==> config.mk <==
export PLATFORM = ihp-sg13g2
export DESIGN_NAME = system_bus_arbiter_flat
export DESIGN_NICKNAME = d
export VERILOG_FILES = /design/src/rtl/system_bus_pkg.sv /design/src/rtl/system_bus_arbiter_if.sv /design/src/rtl/rr_pick.sv /design/src/rtl/system_bus_arbiter.sv /design/src/flat_wrapper.sv
export SDC_FILE = /design/constraint.sdc
export NUM_CORES = 1
export LEC_CHECK = 0
export ABC_AREA = 1
export BUFFER_PORTS_ARGS = -buffer_cell sg13g2_buf_1
export CORE_ASPECT_RATIO = 1.4
export CORE_MARGIN = 20
export CORE_UTILIZATION = 35
export DETAILED_ROUTE_END_ITERATION = 8
export MAX_ROUTING_LAYER = Metal4
export PLACE_DENSITY_LB_ADDON = 0.25
export SLEW_MARGIN = 10
export SYNTH_ARGS = -nofsm -noshare
export SYNTH_HDL_FRONTEND = slang
export SYNTH_SLANG_ARGS = --single-unit
==> constraint.sdc <==
create_clock -name clk -period 0.8 [get_ports clk]
set_input_delay 0.16 -clock clk [delete_from_list [all_inputs] [get_ports clk]]
set_output_delay 0.16 -clock clk [all_outputs]
set_load 0.02 [all_outputs]
==> src/rtl/system_bus_pkg.sv <==
// Shared types and constants for the system bus arbiter family.
// Holds the FSM state encoding, default widths and the owner-index width helper.
package system_bus_pkg;

  localparam int DEF_NUM_MASTERS = 2;
  localparam int DEF_ADDR_W      = 8;
  localparam int DEF_DATA_W      = 8;
  localparam int DEF_HOLD_CYCLES = 4;

  localparam logic ST_IDLE  = 1'b0;
  localparam logic ST_GRANT = 1'b1;

  typedef enum logic {
    S_IDLE  = ST_IDLE,
    S_GRANT = ST_GRANT
  } state_e;

  // A two-master bus still needs one bit to name the owner.
  function automatic int owner_w(input int n);
    return (n > 2) ? $clog2(n) : 1;
  endfunction

endpackage

==> src/rtl/system_bus_arbiter_if.sv <==
// Request/grant and memory-command bundle between masters and the arbiter.
// SYSTEM_BUS_ARB_LOCK_EN adds the per-master bus_lock request qualifier.
interface system_bus_arbiter_if
  import system_bus_pkg::*;
#(
  parameter int NUM_MASTERS = DEF_NUM_MASTERS,
  parameter int ADDR_W      = DEF_ADDR_W,
  parameter int DATA_W      = DEF_DATA_W
);
  localparam int OWNER_W = owner_w(NUM_MASTERS);

  logic [NUM_MASTERS-1:0]        req;
  logic [NUM_MASTERS*ADDR_W-1:0] addr_in;
  logic [NUM_MASTERS*DATA_W-1:0] wdata_in;
  logic [NUM_MASTERS-1:0]        rw_in;
`ifdef SYSTEM_BUS_ARB_LOCK_EN
  logic [NUM_MASTERS-1:0]        bus_lock;
`endif

  logic [NUM_MASTERS-1:0] grant;
  logic [OWNER_W-1:0]     owner;
  logic                   busy;
  logic                   mem_valid;
  logic [ADDR_W-1:0]      mem_addr;
  logic [DATA_W-1:0]      mem_wdata;
  logic                   mem_rw;

`ifdef SYSTEM_BUS_ARB_LOCK_EN
  modport slave (
    input  req, addr_in, wdata_in, rw_in, bus_lock,
    output grant, owner, busy, mem_valid, mem_addr, mem_wdata, mem_rw
  );
  modport master (
    output req, addr_in, wdata_in, rw_in, bus_lock,
    input  grant, owner, busy, mem_valid, mem_addr, mem_wdata, mem_rw
  );
`else
  modport slave (
    input  req, addr_in, wdata_in, rw_in,
    output grant, owner, busy, mem_valid, mem_addr, mem_wdata, mem_rw
  );
  modport master (
    output req, addr_in, wdata_in, rw_in,
    input  grant, owner, busy, mem_valid, mem_addr, mem_wdata, mem_rw
  );
`endif

endinterface

==> src/rtl/rr_pick.sv <==
// Combinational round-robin picker: first set request at or above the pointer,
// wrapping past the top index back to zero.
module rr_pick #(
  parameter int NUM_MASTERS = 2,
  parameter int PTR_W       = 1
) (
  input  logic [NUM_MASTERS-1:0] req,
  input  logic [PTR_W-1:0]       pointer,
  output logic                   valid,
  output logic [PTR_W-1:0]       winner
);

  int idx;

  always_comb begin
    valid  = 1'b0;
    winner = '0;
    idx    = 0;
    for (int i = 0; i < NUM_MASTERS; i++) begin
      idx = int'(pointer) + i;
      // Explicit wrap so non-power-of-two master counts rotate correctly.
      if (idx > NUM_MASTERS - 1) begin
        idx = idx - NUM_MASTERS;
      end
      if (!valid && req[idx]) begin
        valid  = 1'b1;
        winner = PTR_W'(idx);
      end
    end
  end

endmodule

==> src/rtl/system_bus_arbiter.sv <==
// N-master round-robin bus arbiter with bounded tenure and registered memory command.
// Define SYSTEM_BUS_ARB_LOCK_EN to let a master hold the bus past HOLD_CYCLES via bus_lock.
module system_bus_arbiter
  import system_bus_pkg::*;
#(
  parameter int NUM_MASTERS = DEF_NUM_MASTERS,
  parameter int ADDR_W      = DEF_ADDR_W,
  parameter int DATA_W      = DEF_DATA_W,
  parameter int HOLD_CYCLES = DEF_HOLD_CYCLES
) (
  input logic                clk,
  input logic                rst,
  system_bus_arbiter_if.slave bus
);

  localparam int OWNER_W = owner_w(NUM_MASTERS);
  localparam int CNT_W   = $clog2(HOLD_CYCLES + 1);

  localparam logic [CNT_W-1:0]   CNT_LAST = CNT_W'(HOLD_CYCLES - 1);
  localparam logic [CNT_W-1:0]   CNT_MAX  = CNT_W'(HOLD_CYCLES);
  localparam logic [OWNER_W-1:0] LAST_IDX = OWNER_W'(NUM_MASTERS - 1);

  state_e                 state_q, state_d;
  logic [CNT_W-1:0]       cnt_q, cnt_d;
  logic [OWNER_W-1:0]     ptr_q, ptr_d;
  logic [OWNER_W-1:0]     owner_q, owner_d;
  logic [NUM_MASTERS-1:0] grant_q, grant_d;
  logic                   mem_valid_q, mem_valid_d;
  logic [ADDR_W-1:0]      mem_addr_q, mem_addr_d;
  logic [DATA_W-1:0]      mem_wdata_q, mem_wdata_d;
  logic                   mem_rw_q, mem_rw_d;

  logic                   pick_valid;
  logic [OWNER_W-1:0]     pick_winner;
  logic                   owner_req;
  logic                   hold_exempt;
  logic                   tenure_done;

  logic [ADDR_W-1:0] addr_arr  [NUM_MASTERS];
  logic [DATA_W-1:0] wdata_arr [NUM_MASTERS];

  for (genvar i = 0; i < NUM_MASTERS; i++) begin : g_unpack
    assign addr_arr[i]  = bus.addr_in[i*ADDR_W +: ADDR_W];
    assign wdata_arr[i] = bus.wdata_in[i*DATA_W +: DATA_W];
  end

  rr_pick #(
    .NUM_MASTERS(NUM_MASTERS),
    .PTR_W      (OWNER_W)
  ) u_pick (
    .req    (bus.req),
    .pointer(ptr_q),
    .valid  (pick_valid),
    .winner (pick_winner)
  );

  assign owner_req = bus.req[owner_q];

`ifdef SYSTEM_BUS_ARB_LOCK_EN
  assign hold_exempt = bus.bus_lock[owner_q];
`else
  assign hold_exempt = 1'b0;
`endif

  // A dropped request always ends the tenure, locked or not.
  assign tenure_done = !owner_req || (!hold_exempt && (cnt_q >= CNT_LAST));

  // NOTE: every signal written here gets a default first, so no path leaves one
  // unassigned and no latch is inferred.
  always_comb begin
    state_d     = state_q;
    cnt_d       = cnt_q;
    ptr_d       = ptr_q;
    owner_d     = owner_q;
    grant_d     = grant_q;
    mem_valid_d = 1'b0;
    mem_addr_d  = '0;
    mem_wdata_d = '0;
    mem_rw_d    = 1'b0;

    case (state_q)
      S_IDLE: begin
        grant_d = '0;
        if (pick_valid) begin
          state_d = S_GRANT;
          owner_d = pick_winner;
          grant_d = NUM_MASTERS'(1) << pick_winner;
          cnt_d   = '0;
        end
      end
      S_GRANT: begin
        if (tenure_done) begin
          state_d = S_IDLE;
          grant_d = '0;
          cnt_d   = '0;
          ptr_d   = (owner_q == LAST_IDX) ? '0 : owner_q + OWNER_W'(1);
        end else begin
          mem_valid_d = 1'b1;
          mem_addr_d  = addr_arr[owner_q];
          mem_wdata_d = wdata_arr[owner_q];
          mem_rw_d    = bus.rw_in[owner_q];
          // Saturates only while a lock holds the bus past the limit.
          if (cnt_q != CNT_MAX) begin
            cnt_d = cnt_q + CNT_W'(1);
          end
        end
      end
      default: state_d = S_IDLE;
    endcase
  end

  // NOTE: state registers use non-blocking assignments so every flop samples
  // the pre-edge values regardless of statement order.
  always_ff @(posedge clk or posedge rst) begin
    if (rst) begin
      state_q     <= S_IDLE;
      cnt_q       <= '0;
      ptr_q       <= '0;
      owner_q     <= '0;
      grant_q     <= '0;
      mem_valid_q <= 1'b0;
      mem_addr_q  <= '0;
      mem_wdata_q <= '0;
      mem_rw_q    <= 1'b0;
    end else begin
      state_q     <= state_d;
      cnt_q       <= cnt_d;
      ptr_q       <= ptr_d;
      owner_q     <= owner_d;
      grant_q     <= grant_d;
      mem_valid_q <= mem_valid_d;
      mem_addr_q  <= mem_addr_d;
      mem_wdata_q <= mem_wdata_d;
      mem_rw_q    <= mem_rw_d;
    end
  end

  assign bus.grant     = grant_q;
  assign bus.owner     = owner_q;
  assign bus.busy      = (state_q == S_GRANT);
  assign bus.mem_valid = mem_valid_q;
  assign bus.mem_addr  = mem_addr_q;
  assign bus.mem_wdata = mem_wdata_q;
  assign bus.mem_rw    = mem_rw_q;

endmodule

==> src/flat_wrapper.sv <==
// flat-port wrapper written by rule: the top's interface ports become plain ports
module system_bus_arbiter_flat import system_bus_pkg::*;
#(
  parameter int NUM_MASTERS = DEF_NUM_MASTERS,
  parameter int ADDR_W      = DEF_ADDR_W,
  parameter int DATA_W      = DEF_DATA_W,
  parameter int HOLD_CYCLES = DEF_HOLD_CYCLES
)
  (clk, rst, bus_req, bus_addr_in, bus_wdata_in, bus_rw_in, bus_grant, bus_owner, bus_busy, bus_mem_valid, bus_mem_addr, bus_mem_wdata, bus_mem_rw);
  system_bus_arbiter_if #(.NUM_MASTERS(NUM_MASTERS), .ADDR_W(ADDR_W), .DATA_W(DATA_W)) bus_i ();
  input logic clk;
  input logic rst;
  input wire logic [$bits(bus_i.req)-1:0] bus_req;
  input wire logic [$bits(bus_i.addr_in)-1:0] bus_addr_in;
  input wire logic [$bits(bus_i.wdata_in)-1:0] bus_wdata_in;
  input wire logic [$bits(bus_i.rw_in)-1:0] bus_rw_in;
  output wire logic [$bits(bus_i.grant)-1:0] bus_grant;
  output wire logic [$bits(bus_i.owner)-1:0] bus_owner;
  output wire logic [$bits(bus_i.busy)-1:0] bus_busy;
  output wire logic [$bits(bus_i.mem_valid)-1:0] bus_mem_valid;
  output wire logic [$bits(bus_i.mem_addr)-1:0] bus_mem_addr;
  output wire logic [$bits(bus_i.mem_wdata)-1:0] bus_mem_wdata;
  output wire logic [$bits(bus_i.mem_rw)-1:0] bus_mem_rw;
  assign bus_i.req = bus_req;
  assign bus_i.addr_in = bus_addr_in;
  assign bus_i.wdata_in = bus_wdata_in;
  assign bus_i.rw_in = bus_rw_in;
  assign bus_grant = bus_i.grant;
  assign bus_owner = bus_i.owner;
  assign bus_busy = bus_i.busy;
  assign bus_mem_valid = bus_i.mem_valid;
  assign bus_mem_addr = bus_i.mem_addr;
  assign bus_mem_wdata = bus_i.mem_wdata;
  assign bus_mem_rw = bus_i.mem_rw;
  system_bus_arbiter #(.NUM_MASTERS(NUM_MASTERS), .ADDR_W(ADDR_W), .DATA_W(DATA_W), .HOLD_CYCLES(HOLD_CYCLES)) u_core (.clk(clk), .rst(rst), .bus(bus_i));
endmodule
# Word-level counts from Yosys, hierarchy flattened
# Index checks and enable logic that the tools add are counted.
# totals
in_bits,38
output_inout_bits,22
register_bits,26
elab_cells,75
# op_classes
order_cmp,7
muxes,40
n_addsub,5
n_eq_ne,4
n_reduce_logical,7
shifts,1
bitwise,2
# op_table
operator,count
two-way mux 8 bit,10
"less-than comparator 32 x 3 -> 1 bit, second input constant",2
two-way mux 32 bit,2
two-way mux 1 bit,20
two-way mux 3 bit,3
"inequality test 3 bit, second input constant",2
case mux 3 bit (2 select lines),1
AND reduction 2 bit,3
two-way mux 2 bit,2
case mux 2 bit (2 select lines),1
"adder 3 x 1 -> 3 bit, second input constant",1
"greater-or-equal comparator 3 x 2 -> 1 bit, second input constant",1
"subtractor 1 x 2 -> 3 bit, second input constant",1
"subtractor 2 x 2 -> 3 bit, second input constant",1
"adder 1 x 1 -> 2 bit, second input constant",1
"greater-or-equal comparator 2 bit, second input constant",1
"> comparator 2 x 1 -> 1 bit, second input constant",1
logical NOT 1 bit,2
"less-than comparator 1 x 2 -> 1 bit, second input constant",1
"inequality test 2 x 1 -> 1 bit, second input constant",1
"inequality test 2 bit, second input constant",1
inverter 1 -> 2 bit,1
case mux 1 bit (2 select lines),1
"<< shifter 1 x 1 -> 2 bit, first input constant",1
5 further kinds,5

# Longest topological paths before layout
# Gate-level depths: netlist (run 1).
# depth
ltp_word,12
depth_mapped,8
mapped_depth_nobuf,7

# Hierarchy
# A second synthesis (run 1) with hierarchy kept.
# unflattened
hier_cells,116
area_unflattened_um2,2019.4
# modules_own_cells
mod,area_per_inst_um2,cells_per_inst,seq_area_each_um2,instances
system_bus_arbiter,1977.7,112,1224.7,1
rr_pick,41.7,4,0.0,1

# Least setup slack after synthesis (run 1)
# Ideal clock, no wire load.
# synth_path
kind,flip-flop to flip-flop
startpoint,"register u_core.owner_q, in the netlist u_core.bus.owner"
endpoint,"register u_core.mem_addr_q[6], in the netlist u_core.bus.mem_addr[6]"
slack_ns,-0.081
setup_time_ns,0.122
path_stages_with_launch,7
arrival_ns,0.760
period_less_slack_ns,0.881
path_cell_list,dfrbpq_1 -> buf_8 -> nand2_1 -> nand2_1 -> nand3_1 -> buf_4 -> a21oi_2
# synth_via
elab_chain_cells,6
elab_cells_between_ends,10
# synth_lines
item,line,source
"start, declared",system_bus_arbiter.sv:26,"logic [OWNER_W-1:0] owner_q, owner_d;"
"start signal, assigned",system_bus_arbiter.sv:129,owner_q <= owner_d;
inverter 1 -> 2 bit (implied by the code) or two-way mux 1 bit (tied branches),"system_bus_arbiter.sv:99, system_bus_arbiter.sv:57",
two-way mux 8 bit (implied by the code) or two-way mux 1 bit (tied branches),"system_bus_arbiter.sv:99, system_bus_arbiter.sv:57",
two-way mux 8 bit (implied by the code) or logical NOT 1 bit (tied branches),"system_bus_arbiter.sv:99, system_bus_arbiter.sv:66",
two-way mux 8 bit (implied by the code) or logical OR 1 bit (tied branches),"system_bus_arbiter.sv:99, system_bus_arbiter.sv:66",
two-way mux 8 bit *,system_bus_arbiter.sv:92,if (tenure_done) begin
two-way mux 8 bit *,system_bus_arbiter.sv:81,case (state_q)
via u_core.mem_addr_d[6],system_bus_arbiter.sv:29,"logic [ADDR_W-1:0] mem_addr_q, mem_addr_d;"
"end signal, assigned",system_bus_arbiter.sv:132,mem_addr_q <= mem_addr_d;
"end, declared",system_bus_arbiter.sv:29,
# The timed path passes the listed nets; every way through them passes the cells marked *. The select of a mux whose other input is x is not followed.
# A chain may end at the register's enable or synchronous reset.

# Final worst setup path (run 1)
# layout_path
startpoint,"register u_core.owner_q, in the netlist u_core.bus.owner"
endpoint,output bus_owner
# layout_rtl
item,line,source
"end, declared",flat_wrapper.sv:18,output wire logic [$bits(bus_i.owner)-1:0] bus_owner;
# No word-level cell between the ends.

==> flow_metrics.py, run 1 <==
metrics = {
    "global_route": {
        "antenna_found_initial": 0,
        "track_usage_pct": 7.19,
        "grt_pass1_wl_mm": 7.06,
        "grt_pass1_vias": 1089,
        "grt_overflow": 0,
        "grt_max_degree": 9,
    },
    "worst_setup_path": {
        "critPathMaxStageDelay_ns": 0.23,
        "path_delay_family": "buffers and inverters",
        "cp_slowest_cell": "dfrbpq_2",
        "endpoint_kind": "output pin",
        "cp.buffers_inverters": 2,
        "crit_type": "register to output pin",
        "start_kind": "register",
        "worst_ep_arrival_time_ns": 0.66,
        "required_ns": 0.64,
        "cp_cell_sequence": "buf_4 > buf_2",
        "crit_fanout": 7,
    },
    "synth": {
        "yosys_warnings": 1,
        "synth-seq-cells": 25,
        "synth_cell_types": 16,
        "syn_area_per_cell_um2": 17.4,
        "syn_nets": 153,
        "synthCells": 115,
        "syn-cell-area_um2": 2000,
        "ys_top_cells_by_area": "dfrbpq_1 (61%), nand2_1 (17%), a21oi_1 (5.9%)",
        "yosysSeqAreaShare_pct": 61.3,
        "synth.top_cell.area_share_pct": 61.3,
        "yosys.area.top_type": "dfrbpq_1",
    },
    "timing": {
        "fin_crit_ns": 0.816,
        "relSlewSlack_pct": 93.2,
        "tightest_slew_ns": 0.170,
        "setup_viol": 1,
        "finalHoldViolCount": 0,
        "fin_crit_sh_pct": 102,
        "timing.setup.tns_ns": -0.0163,
        "drv_fanout": 0,
        "skew_ns": 0.00291,
        "maxSlewViolCount": 0,
        "max_freq_mhz": 1230,
        "layout_setup_ws_ns": -0.0163,
        "rsz0062_at_grt": "true",
    },
    "floorplanning": {
        "tap-cell-count": 0,
        "rows": 22,
        "initial_utilization_pct": 37.9,
        "die_x_um": 104,
        "core_area_um2": 5270,
        "pin_count": 60,
        "die_area_um2": 13400,
        "fp.dieH_um": 129,
    },
    "routing": {
        "routed_wl_mm": 4.78,
        "wl_metal2_mm": 2.69,
        "viasPerCell": 4.85,
        "drcViolationCount": 0,
        "routedWlPerCell_um": 24.0,
        "dr.pass1.iters": 4,
        "num_vias": 966,
        "detail-route-antenna-nets": 0,
        "route.metal4.wl_um": 28,
        "drt-initial-drc-count": 30,
        "routed.top_layer": "Metal4",
        "wl_metal3_mm": 2.06,
    },
    "cells_and_area": {
        "final_nets": 236,
        "final_cells": 199,
        "drive_gt1_share_pct": 21.1,
        "nFillCells": 310,
        "final_util_pct": 52.6,
        "n_antenna_cell": 0,
        "syn2layout_area_growth_pct": 38.7,
        "multiInputGateArea_um2": 724,
        "regArea_um2": 1230,
    },
    "clock_network": {
        "clk_path_buf_depth": 2,
        "cts_tree": "built",
        "clk_pin_slew_worst_paths_ns": 0.05,
        "cts_sinks": 25,
        "cts_buffers": 5,
        "htree_levels": 2,
        "clk_latency_ns": 0.19,
        "clockRootBuffer": "buf_4",
    },
    "power": {
        "power_density_nw_per_um2": 1600,
        "p_leak_uw": 0.169,
        "power_uw": 4440,
        "peakVddDrop_mv": 16.5,
    },
    "placement": {
        "gp_congestion": 0.706,
        "place_inst": 186,
        "port_buffers": 59,
        "hpwl_mm": 3.84,
    },
    "min_path": {
        "hold_class": "primary input to register",
    },
    "outcome": {
        "run_status": "finished with violations",
        "violations": "setup timing",
    },
    "flow_run": {
        "max_cap_violations": 0,
    },
}
## Yosys cell counts
master and number:
inv_2 1, nor3_1 1, nand3_1 2, nand4_1 2, dfrbpq_1 25, buf_8 1
o21ai_1 1, inv_1 6, nand2_1 46, buf_1 2, buf_4 2, buf_2 1
nor2_1 2, nand2b_1 2, a21oi_1 13, a21oi_2 8
## cells by family (layout without fill, tap and decap cells)
family                 Yosys count  in the layout  synth area share, %
DFF                             25             25                 61.3
buffers and inverters           13             97                 5.81
AOI/OAI and AO/OA               22             22                 12.2
and+or+nand+nor                 55             55                 20.8
## worst min-delay path: stages
cell	delay [ns]
buf_1	0.05
nand2_1	0.05
a21oi_2	0.05
## stage by stage
step	hold slack (ns)	setup slack (ns)	instance area, um^2
after floorplan	0.265	-0.0477	2030
after global placement	0.282	-0.00374	2510
after detailed placement	0.285	-0.0410	2510
after CTS	0.131	-0.0283	2730
after global routing	0.128	-0.0610	2770
final	0.137	-0.0163	2770
## worst paths after layout
check,startpoint,slack (ns),cells past startpoint,to
setup / recovery,u_core.bus.owner,-0.02,2,bus_owner
hold / removal,bus_wdata_in[5],0.14,3,u_core.bus.mem_wdata[5]
setup reg to reg,u_core.bus.owner,0,7,u_core.bus.mem_addr[3]
hold reg to reg,u_core.ptr_q,0.29,2,u_core.ptr_q
max in group asynchronous,rst,0.31,3,u_core.bus.mem_rw
min in group asynchronous,rst,0.25,2,u_core.bus.mem_wdata[3]
## repair_timing
item / CTS / global route
setup buffers: 6 / 2
hold buffers: 0 / 0
gates resized for setup: 16 / 8
endpoints found under the setup margin: 21 / 23
pin swaps: 0 / 0
## sequential cells by signal, summed over array words and instances, names as in the netlist
name	count
u_core.cnt_q	2
u_core.bus.grant	2
u_core.bus.mem_valid	1
u_core.bus.owner	1
u_core.bus.busy	1
u_core.bus.mem_rw	1
u_core.bus.mem_addr	8
u_core.ptr_q	1
u_core.bus.mem_wdata	8
## power by group
group	total (uW)	internal, uW	switching (uW)
logic	1530	621	910
clock network	504	242	262
registers	2410	2290	113
## placed cells by master, fill, tap and decap left out
cell type  Yosys  layout
buf_8          1       4
nor2_1         2       2
a21oi_2        8      18
buf_4          2       7
dfrbpq_2       0       2
o21ai_1        1       1
nand2_2        0       3
nand4_1        2       2
nand3_1        2       2
nand2_1       46      43
inv_4          0       1
a21oi_1       13       3
nand2b_1       2       2
inv_1          6       8
dfrbpq_1      25      23
nor3_1         1       1
inv_2          1       1
buf_1          2      70
buf_2          1       6
## final cells by class
| type | instances | share of cell area, % |
|---|---|---|
| Clock buffer | 5 | 2.62 |
| Clock inverter | 3 | 0.589 |
| Inverter | 7 | 1.64 |
| Multi-Input combinational cell | 77 | 26.1 |
| Sequential cell | 25 | 44.3 |
| Timing Repair Buffer | 82 | 24.7 |
## layer usage
layer	global-route usage [%]	up-vias
Metal1	-	552
Metal2	13.8	410
Metal3	7.57	4
Metal4	0	0
Metal5	-	-
No activity file was read; power rests on OpenSTA's default activity.
==> run 2, diff against run 1 <==
- PLACE_DENSITY: default -> 0.67
- PLACE_DENSITY_LB_ADDON: 0.25 -> default
==> run 2 against run 1 <==
  * The flow still finishes with violations (setup timing)
  * Power fell by 2.7%
  * Largest cell class unchanged
  * Non-clock buffer count rose by 3
  * Core utilization fell by 0.62 points
  * Critical endpoint unchanged
  * Combinational power fell by 8%
  * Clock skew fell by 0.00086 ns
  * Cell count rose by 1.5%
  * Cell area fell by 1.2%
  * Critical path type unchanged
  * Critical path depth did not move
==> flow_metrics.py, run 2 (synthesis gave the netlist of run 1 again) <==
metrics = {
    "clock_network": {
        "ctsHoldBuffers": 0,
        "clk_pin_slew_worst_paths_ns": 0.05,
        "htree_levels": 2,
        "clockRootBuffer": "buf_4",
        "clk_path_buf_depth": 2,
        "cts_tree": "built",
        "cts_sinks": 25,
        "cts_buffers": 5,
        "clk_latency_ns": 0.20,
    },
    "worst_setup_path": {
        "required_ns": 0.64,
        "endpoint_kind": "output pin",
        "crit_fanout": 8,
        "start_kind": "register",
        "reg2reg_from": "u_core.bus.owner",
        "crit_type": "register to output pin",
        "r2r_cells": 7,
        "r2r_end": "u_core.bus.mem_addr[4]",
        "worst-r2r-setup-slack_ns": -0.01,
        "worst_ep_arrival_time_ns": 0.66,
    },
    "power": {
        "p_leak_uw": 0.171,
        "peakVddDrop_mv": 30.7,
        "power_uw": 4320,
        "power_density_nw_per_um2": 1580,
    },
    "global_route": {
        "grt_overflow": 0,
        "antenna_found_initial": 0,
        "grt_pass1_vias": 1028,
        "grt_pass1_wl_mm": 6.99,
        "track_usage_pct": 7.11,
        "grt_max_degree": 9,
    },
    "timing": {
        "relSlewSlack_pct": 92.6,
        "tightest_slew_ns": 0.185,
        "fin_crit_sh_pct": 102,
        "setup_viol": 5,
        "rsz0062_at_grt": "true",
        "fin_crit_ns": 0.818,
        "maxSlewViolCount": 0,
        "drv_fanout": 0,
        "skew_ns": 0.00204,
        "layout_setup_ws_ns": -0.0183,
        "max_freq_mhz": 1220,
        "finalHoldViolCount": 0,
    },
    "placement": {
        "port_buffers": 59,
        "hpwl_mm": 3.87,
        "gp_congestion": 0.676,
        "place_inst": 189,
        "place_ws_ns": -0.0427,
    },
    "floorplanning": {
        "initial_utilization_pct": 37.9,
        "fp.dieH_um": 129,
        "core_area_um2": 5270,
        "die_area_um2": 13400,
        "rows": 22,
        "pin_count": 60,
        "tap-cell-count": 0,
        "die_x_um": 104,
    },
    "cells_and_area": {
        "final_nets": 239,
        "drive_gt1_share_pct": 16.3,
        "final_cells": 202,
        "final_cell_mix": "buf_1 (74), nand2_1 (43), dfrbpq_1 (24)",
        "n_antenna_cell": 0,
        "syn2layout_area_growth_pct": 37.0,
        "layout_commonest_cell": "buf_1",
    },
    "min_path": {
        "holdPathStages": 3,
        "worstHoldStart": "bus_wdata_in[7]",
        "hold_class": "primary input to register",
        "hold_end": "u_core.bus.mem_wdata[7]",
    },
    "routing": {
        "routedWlPerCell_um": 22.9,
        "drt-initial-drc-count": 71,
        "viasPerCell": 4.90,
        "routed_wl_mm": 4.62,
        "drcViolationCount": 0,
        "dr.pass1.iters": 4,
        "num_vias": 990,
        "detail-route-antenna-nets": 0,
    },
    "outcome": {
        "violations": "setup timing",
        "run_status": "finished with violations",
    },
    "flow_run": {
        "max_cap_violations": 0,
    },
}
-- run 2: changes by cell type in the layout (fill, tap and decap cells not counted) --
cell,previous run,this run
buf_4,7,10
a21oi_1,3,10
buf_2,6,4
buf_8,4,2
dfrbpq_2,2,1
a21oi_2,18,11
dfrbpq_1,23,24
buf_1,70,74
-- run 2: cell type report --
| type | count | area, um^2 |
|---|---|---|
| repair buffers | 85 | 693 |
| clock buffers | 5 | 72.6 |
| multi-input cells | 77 | 686 |
| inverters | 7 | 45.4 |
| clock inverters | 3 | 16.3 |
| flip-flops and latches | 25 | 1230 |
| fillers | 310 | 2530 |
-- run 2: worst max path at each step --
stage	to	start
3_3_place_gp	u_core.bus.mem_addr[5]	bus_req[0]
5_1_grt	u_core.bus.mem_wdata[1]	u_core.bus.owner
4_1_cts	bus_owner	u_core.bus.owner
6_report	bus_owner	u_core.bus.owner
2_1_floorplan	u_core.cnt_q[0]	u_core.bus.owner
3_5_place_dp	u_core.bus.mem_addr[5]	bus_req[0]
-- run 2: routing by layer --
layer   GRT usage [%]  vias to the layer above  routed length (um)
Metal5              -                        -                   0
Metal4              0                        0                  31
Metal3           6.95                        6                1910
Metal2           14.4                      424                2670
Metal1              -                      560                   -
-- run 2: per-stage QoR --
stage | utilization (%) | instance area [um^2] | setup TNS (ns) | hold WS [ns]
2_1_floorplan | - | 2030 | -0.781 | 0.265
3_3_place_gp | 48.7 | 2560 | -0.0534 | 0.275
3_5_place_dp | 48.7 | 2560 | -0.292 | 0.282
4_1_cts | 50.9 | 2680 | -0.0907 | 0.126
5_1_grt | 52.0 | 2740 | -1.03 | 0.121
6_report | 52.0 | 2740 | -0.0301 | 0.129
-- run 2: report_power, final --
part           internal (uW)  switching (uW)  total, uW
clock network            242             273        515
registers               2290             116       2410
logic                    564             838       1400
total                   3090            1230       4320
-- run 2: what timing repair did --
item,4_1_cts,5_1_grt
setup buffers,2,3
setup endpoints to repair,15,23
pin swaps,0,0
resized for setup,5,6
-- run 2: worst max-delay path, stage by stage, from the launching register on --
cell and delay [ns]:
dfrbpq_2 0.23, buf_4 0.13, buf_2 0.10
==> run 3, diff against run 2 <==
- SETUP_SLACK_MARGIN: default -> 0.02
==> run 3 against run 2 <==
  * The run still ends with setup timing unresolved
  * Sequential share of layout area decreased by 0.58 points
  * Setup slack improved by 0.0033 ns
  * Cell area increased by 1.5%
  * Register-to-register slack about the same
  * First-iteration DRC count decreased by 37%
  * Core utilization increased by 0.76 points
  * Combinational power increased by 10%
  * Clock skew increased by 0.0024 ns
  * Largest power group unchanged
  * Die area unchanged
  * Via count increased by 5.5%
  * Flip-flop and latch count unchanged
==> flow_metrics.py, run 3 (synthesis gave the netlist of run 1 again) <==
metrics = {
    "worst_setup_path": {
        "cp_cell_sequence": "inv_4 > nand2_2 > nand2_2 > nand3_1 > buf_4 > buf_2 > a21oi_2",
        "critPathMaxStageDelay_ns": 0.22,
        "cpMostUsedCell": "nand2_2",
        "crit_fanout": 8,
        "required_ns": 0.87,
        "cp_slowest_cell": "dfrbpq_2",
        "endpoint_kind": "register",
        "path_delay_family": "buffers and inverters",
        "crit_type": "register to register",
        "worst_ep_arrival_time_ns": 0.89,
        "cp.buffers_inverters": 3,
        "start_kind": "register",
    },
    "floorplanning": {
        "pin_count": 60,
        "tap-cell-count": 0,
        "fp.dieH_um": 129,
        "core_area_um2": 5270,
        "rows": 22,
        "die_x_um": 104,
        "initial_utilization_pct": 37.9,
        "die_area_um2": 13400,
    },
    "cells_and_area": {
        "layout_commonest_cell": "buf_1",
        "final_cells": 200,
        "final_cell_mix": "buf_1 (66), nand2_1 (42), dfrbpq_1 (23)",
        "drive_gt1_share_pct": 23.0,
        "n_antenna_cell": 0,
        "final_nets": 237,
        "syn2layout_area_growth_pct": 39.0,
    },
    "timing": {
        "tightest_slew_ns": 0.176,
        "rsz0062_at_grt": "true",
        "max_freq_mhz": 1230,
        "hold_ws_ns": 0.133,
        "layout_setup_ws_ns": -0.0150,
        "setup_viol": 7,
        "fin_crit_sh_pct": 102,
        "drv_fanout": 0,
        "finalHoldViolCount": 0,
        "fin_crit_ns": 0.815,
        "maxSlewViolCount": 0,
        "skew_ns": 0.00441,
        "relSlewSlack_pct": 93.0,
    },
    "clock_network": {
        "cts_tree": "built",
        "clk_path_buf_depth": 2,
        "cts_sinks": 25,
        "htree_levels": 2,
        "ctsHoldBuffers": 0,
        "clk_pin_slew_worst_paths_ns": 0.05,
        "clk_latency_ns": 0.19,
        "clockRootBuffer": "buf_4",
        "cts_buffers": 5,
    },
    "routing": {
        "routedWlPerCell_um": 24.3,
        "viasPerCell": 5.22,
        "drcViolationCount": 0,
        "dr.pass1.iters": 4,
        "num_vias": 1044,
        "detail-route-antenna-nets": 0,
        "routed_wl_mm": 4.86,
        "drt-initial-drc-count": 45,
    },
    "min_path": {
        "hold_class": "primary input to register",
    },
    "global_route": {
        "metal3_usage_pct": 7.62,
        "grtUsagemetal2_pct": 14.7,
        "busiest_layer": "Metal2",
        "groute.layer.metal4.usage_pct": 0,
        "grt_max_degree": 9,
        "grt_overflow": 0,
        "grt_pass1_vias": 1088,
        "track_usage_pct": 7.46,
        "antenna_found_initial": 0,
        "grt_pass1_wl_mm": 7.46,
    },
    "placement": {
        "gp_congestion": 0.683,
        "port_buffers": 59,
        "hpwl_mm": 4.04,
        "place_inst": 189,
    },
    "power": {
        "p_int_uw": 3180,
        "peakVddDrop_mv": 8.42,
        "p_leak_uw": 0.171,
        "clkPwrFrac_pct": 11.5,
        "power_frac_comb_pct": 34.7,
        "power_density_nw_per_um2": 1600,
        "p_sw_uw": 1280,
        "p_seq_share_pct": 53.8,
        "netSwitchingFraction_pct": 28.7,
    },
    "outcome": {
        "run_status": "finished with violations",
        "violations": "setup timing",
    },
    "flow_run": {
        "max_cap_violations": 0,
    },
}
## run 3: cell types whose count changed in the layout (fill, tap and decap cells not counted), sizes merged
cell | previous run | this run
buf | 90 | 88
## run 3: final timing paths
check                                      start                       to  slack [ns]  depth (start not counted)
max in group asynchronous                    rst  u_core.bus.mem_wdata[5]        0.36                          3
worst max register to register  u_core.bus.owner  u_core.bus.mem_wdata[3]       -0.01                          7
min in group asynchronous                    rst  u_core.bus.mem_wdata[3]        0.24                          2
worst max-delay path            u_core.bus.owner  u_core.bus.mem_wdata[3]       -0.01                          7
worst min-delay path                bus_rw_in[0]        u_core.bus.mem_rw        0.13                          3
worst min register to register      u_core.ptr_q             u_core.ptr_q        0.30                          2
## run 3: routing by layer
layer | wire length (um) | vias to the layer above
Metal1 | - | 555
Metal2 | 2820 | 477
Metal3 | 2010 | 12
Metal4 | 35 | 0
Metal5 | 0 | -
## run 3: power groups by stage
stage	Sequential (uW)	Combinational, uW	Clock [uW]
2_1_floorplan	2630	631	0
3_3_place_gp	2410	1270	0
3_5_place_dp	2420	1320	0
4_1_cts	2400	1540	532
5_1_grt	2420	1690	577
6_report	2400	1540	513
## run 3: worst reg2reg max path: stages, from the launching register on
cell and delay [ns]:
dfrbpq_2 0.22, inv_4 0.03, nand2_2 0.05, nand2_2 0.04, nand3_1 0.09, buf_4 0.13, buf_2 0.09, a21oi_2 0.05
## run 3: timing repair
item | in CTS | in global routing
endpoints found under the setup margin | 18 | 24
setup buffers | 3 | 1
gates resized for setup | 22 | 2
hold endpoints to repair | 0 | 0
## run 3: layout make-up
class,instances,area (um^2)
Fill cell,306,2490
Sequential cell,25,1230
Multi-Input combinational cell,77,711
Timing Repair Buffer,83,704
Clock buffer,5,72.6
Inverter,7,47.2
Clock inverter,3,16.3
## run 3: per-stage QoR
step	utilization [%]	setup TNS, ns	total power (uW)	setup WS (ns)	instance area, um^2
2_1_floorplan	-	-0.781	3260	-0.0477	2030
3_3_place_gp	48.5	-0.126	3680	-0.0196	2550
3_5_place_dp	48.5	-0.557	3740	-0.0529	2550
4_1_cts	52.5	-0.0462	4480	-0.0129	2770
5_1_grt	52.8	-0.590	4690	-0.0489	2780
6_report	52.8	-0.0601	4460	-0.0150	2780
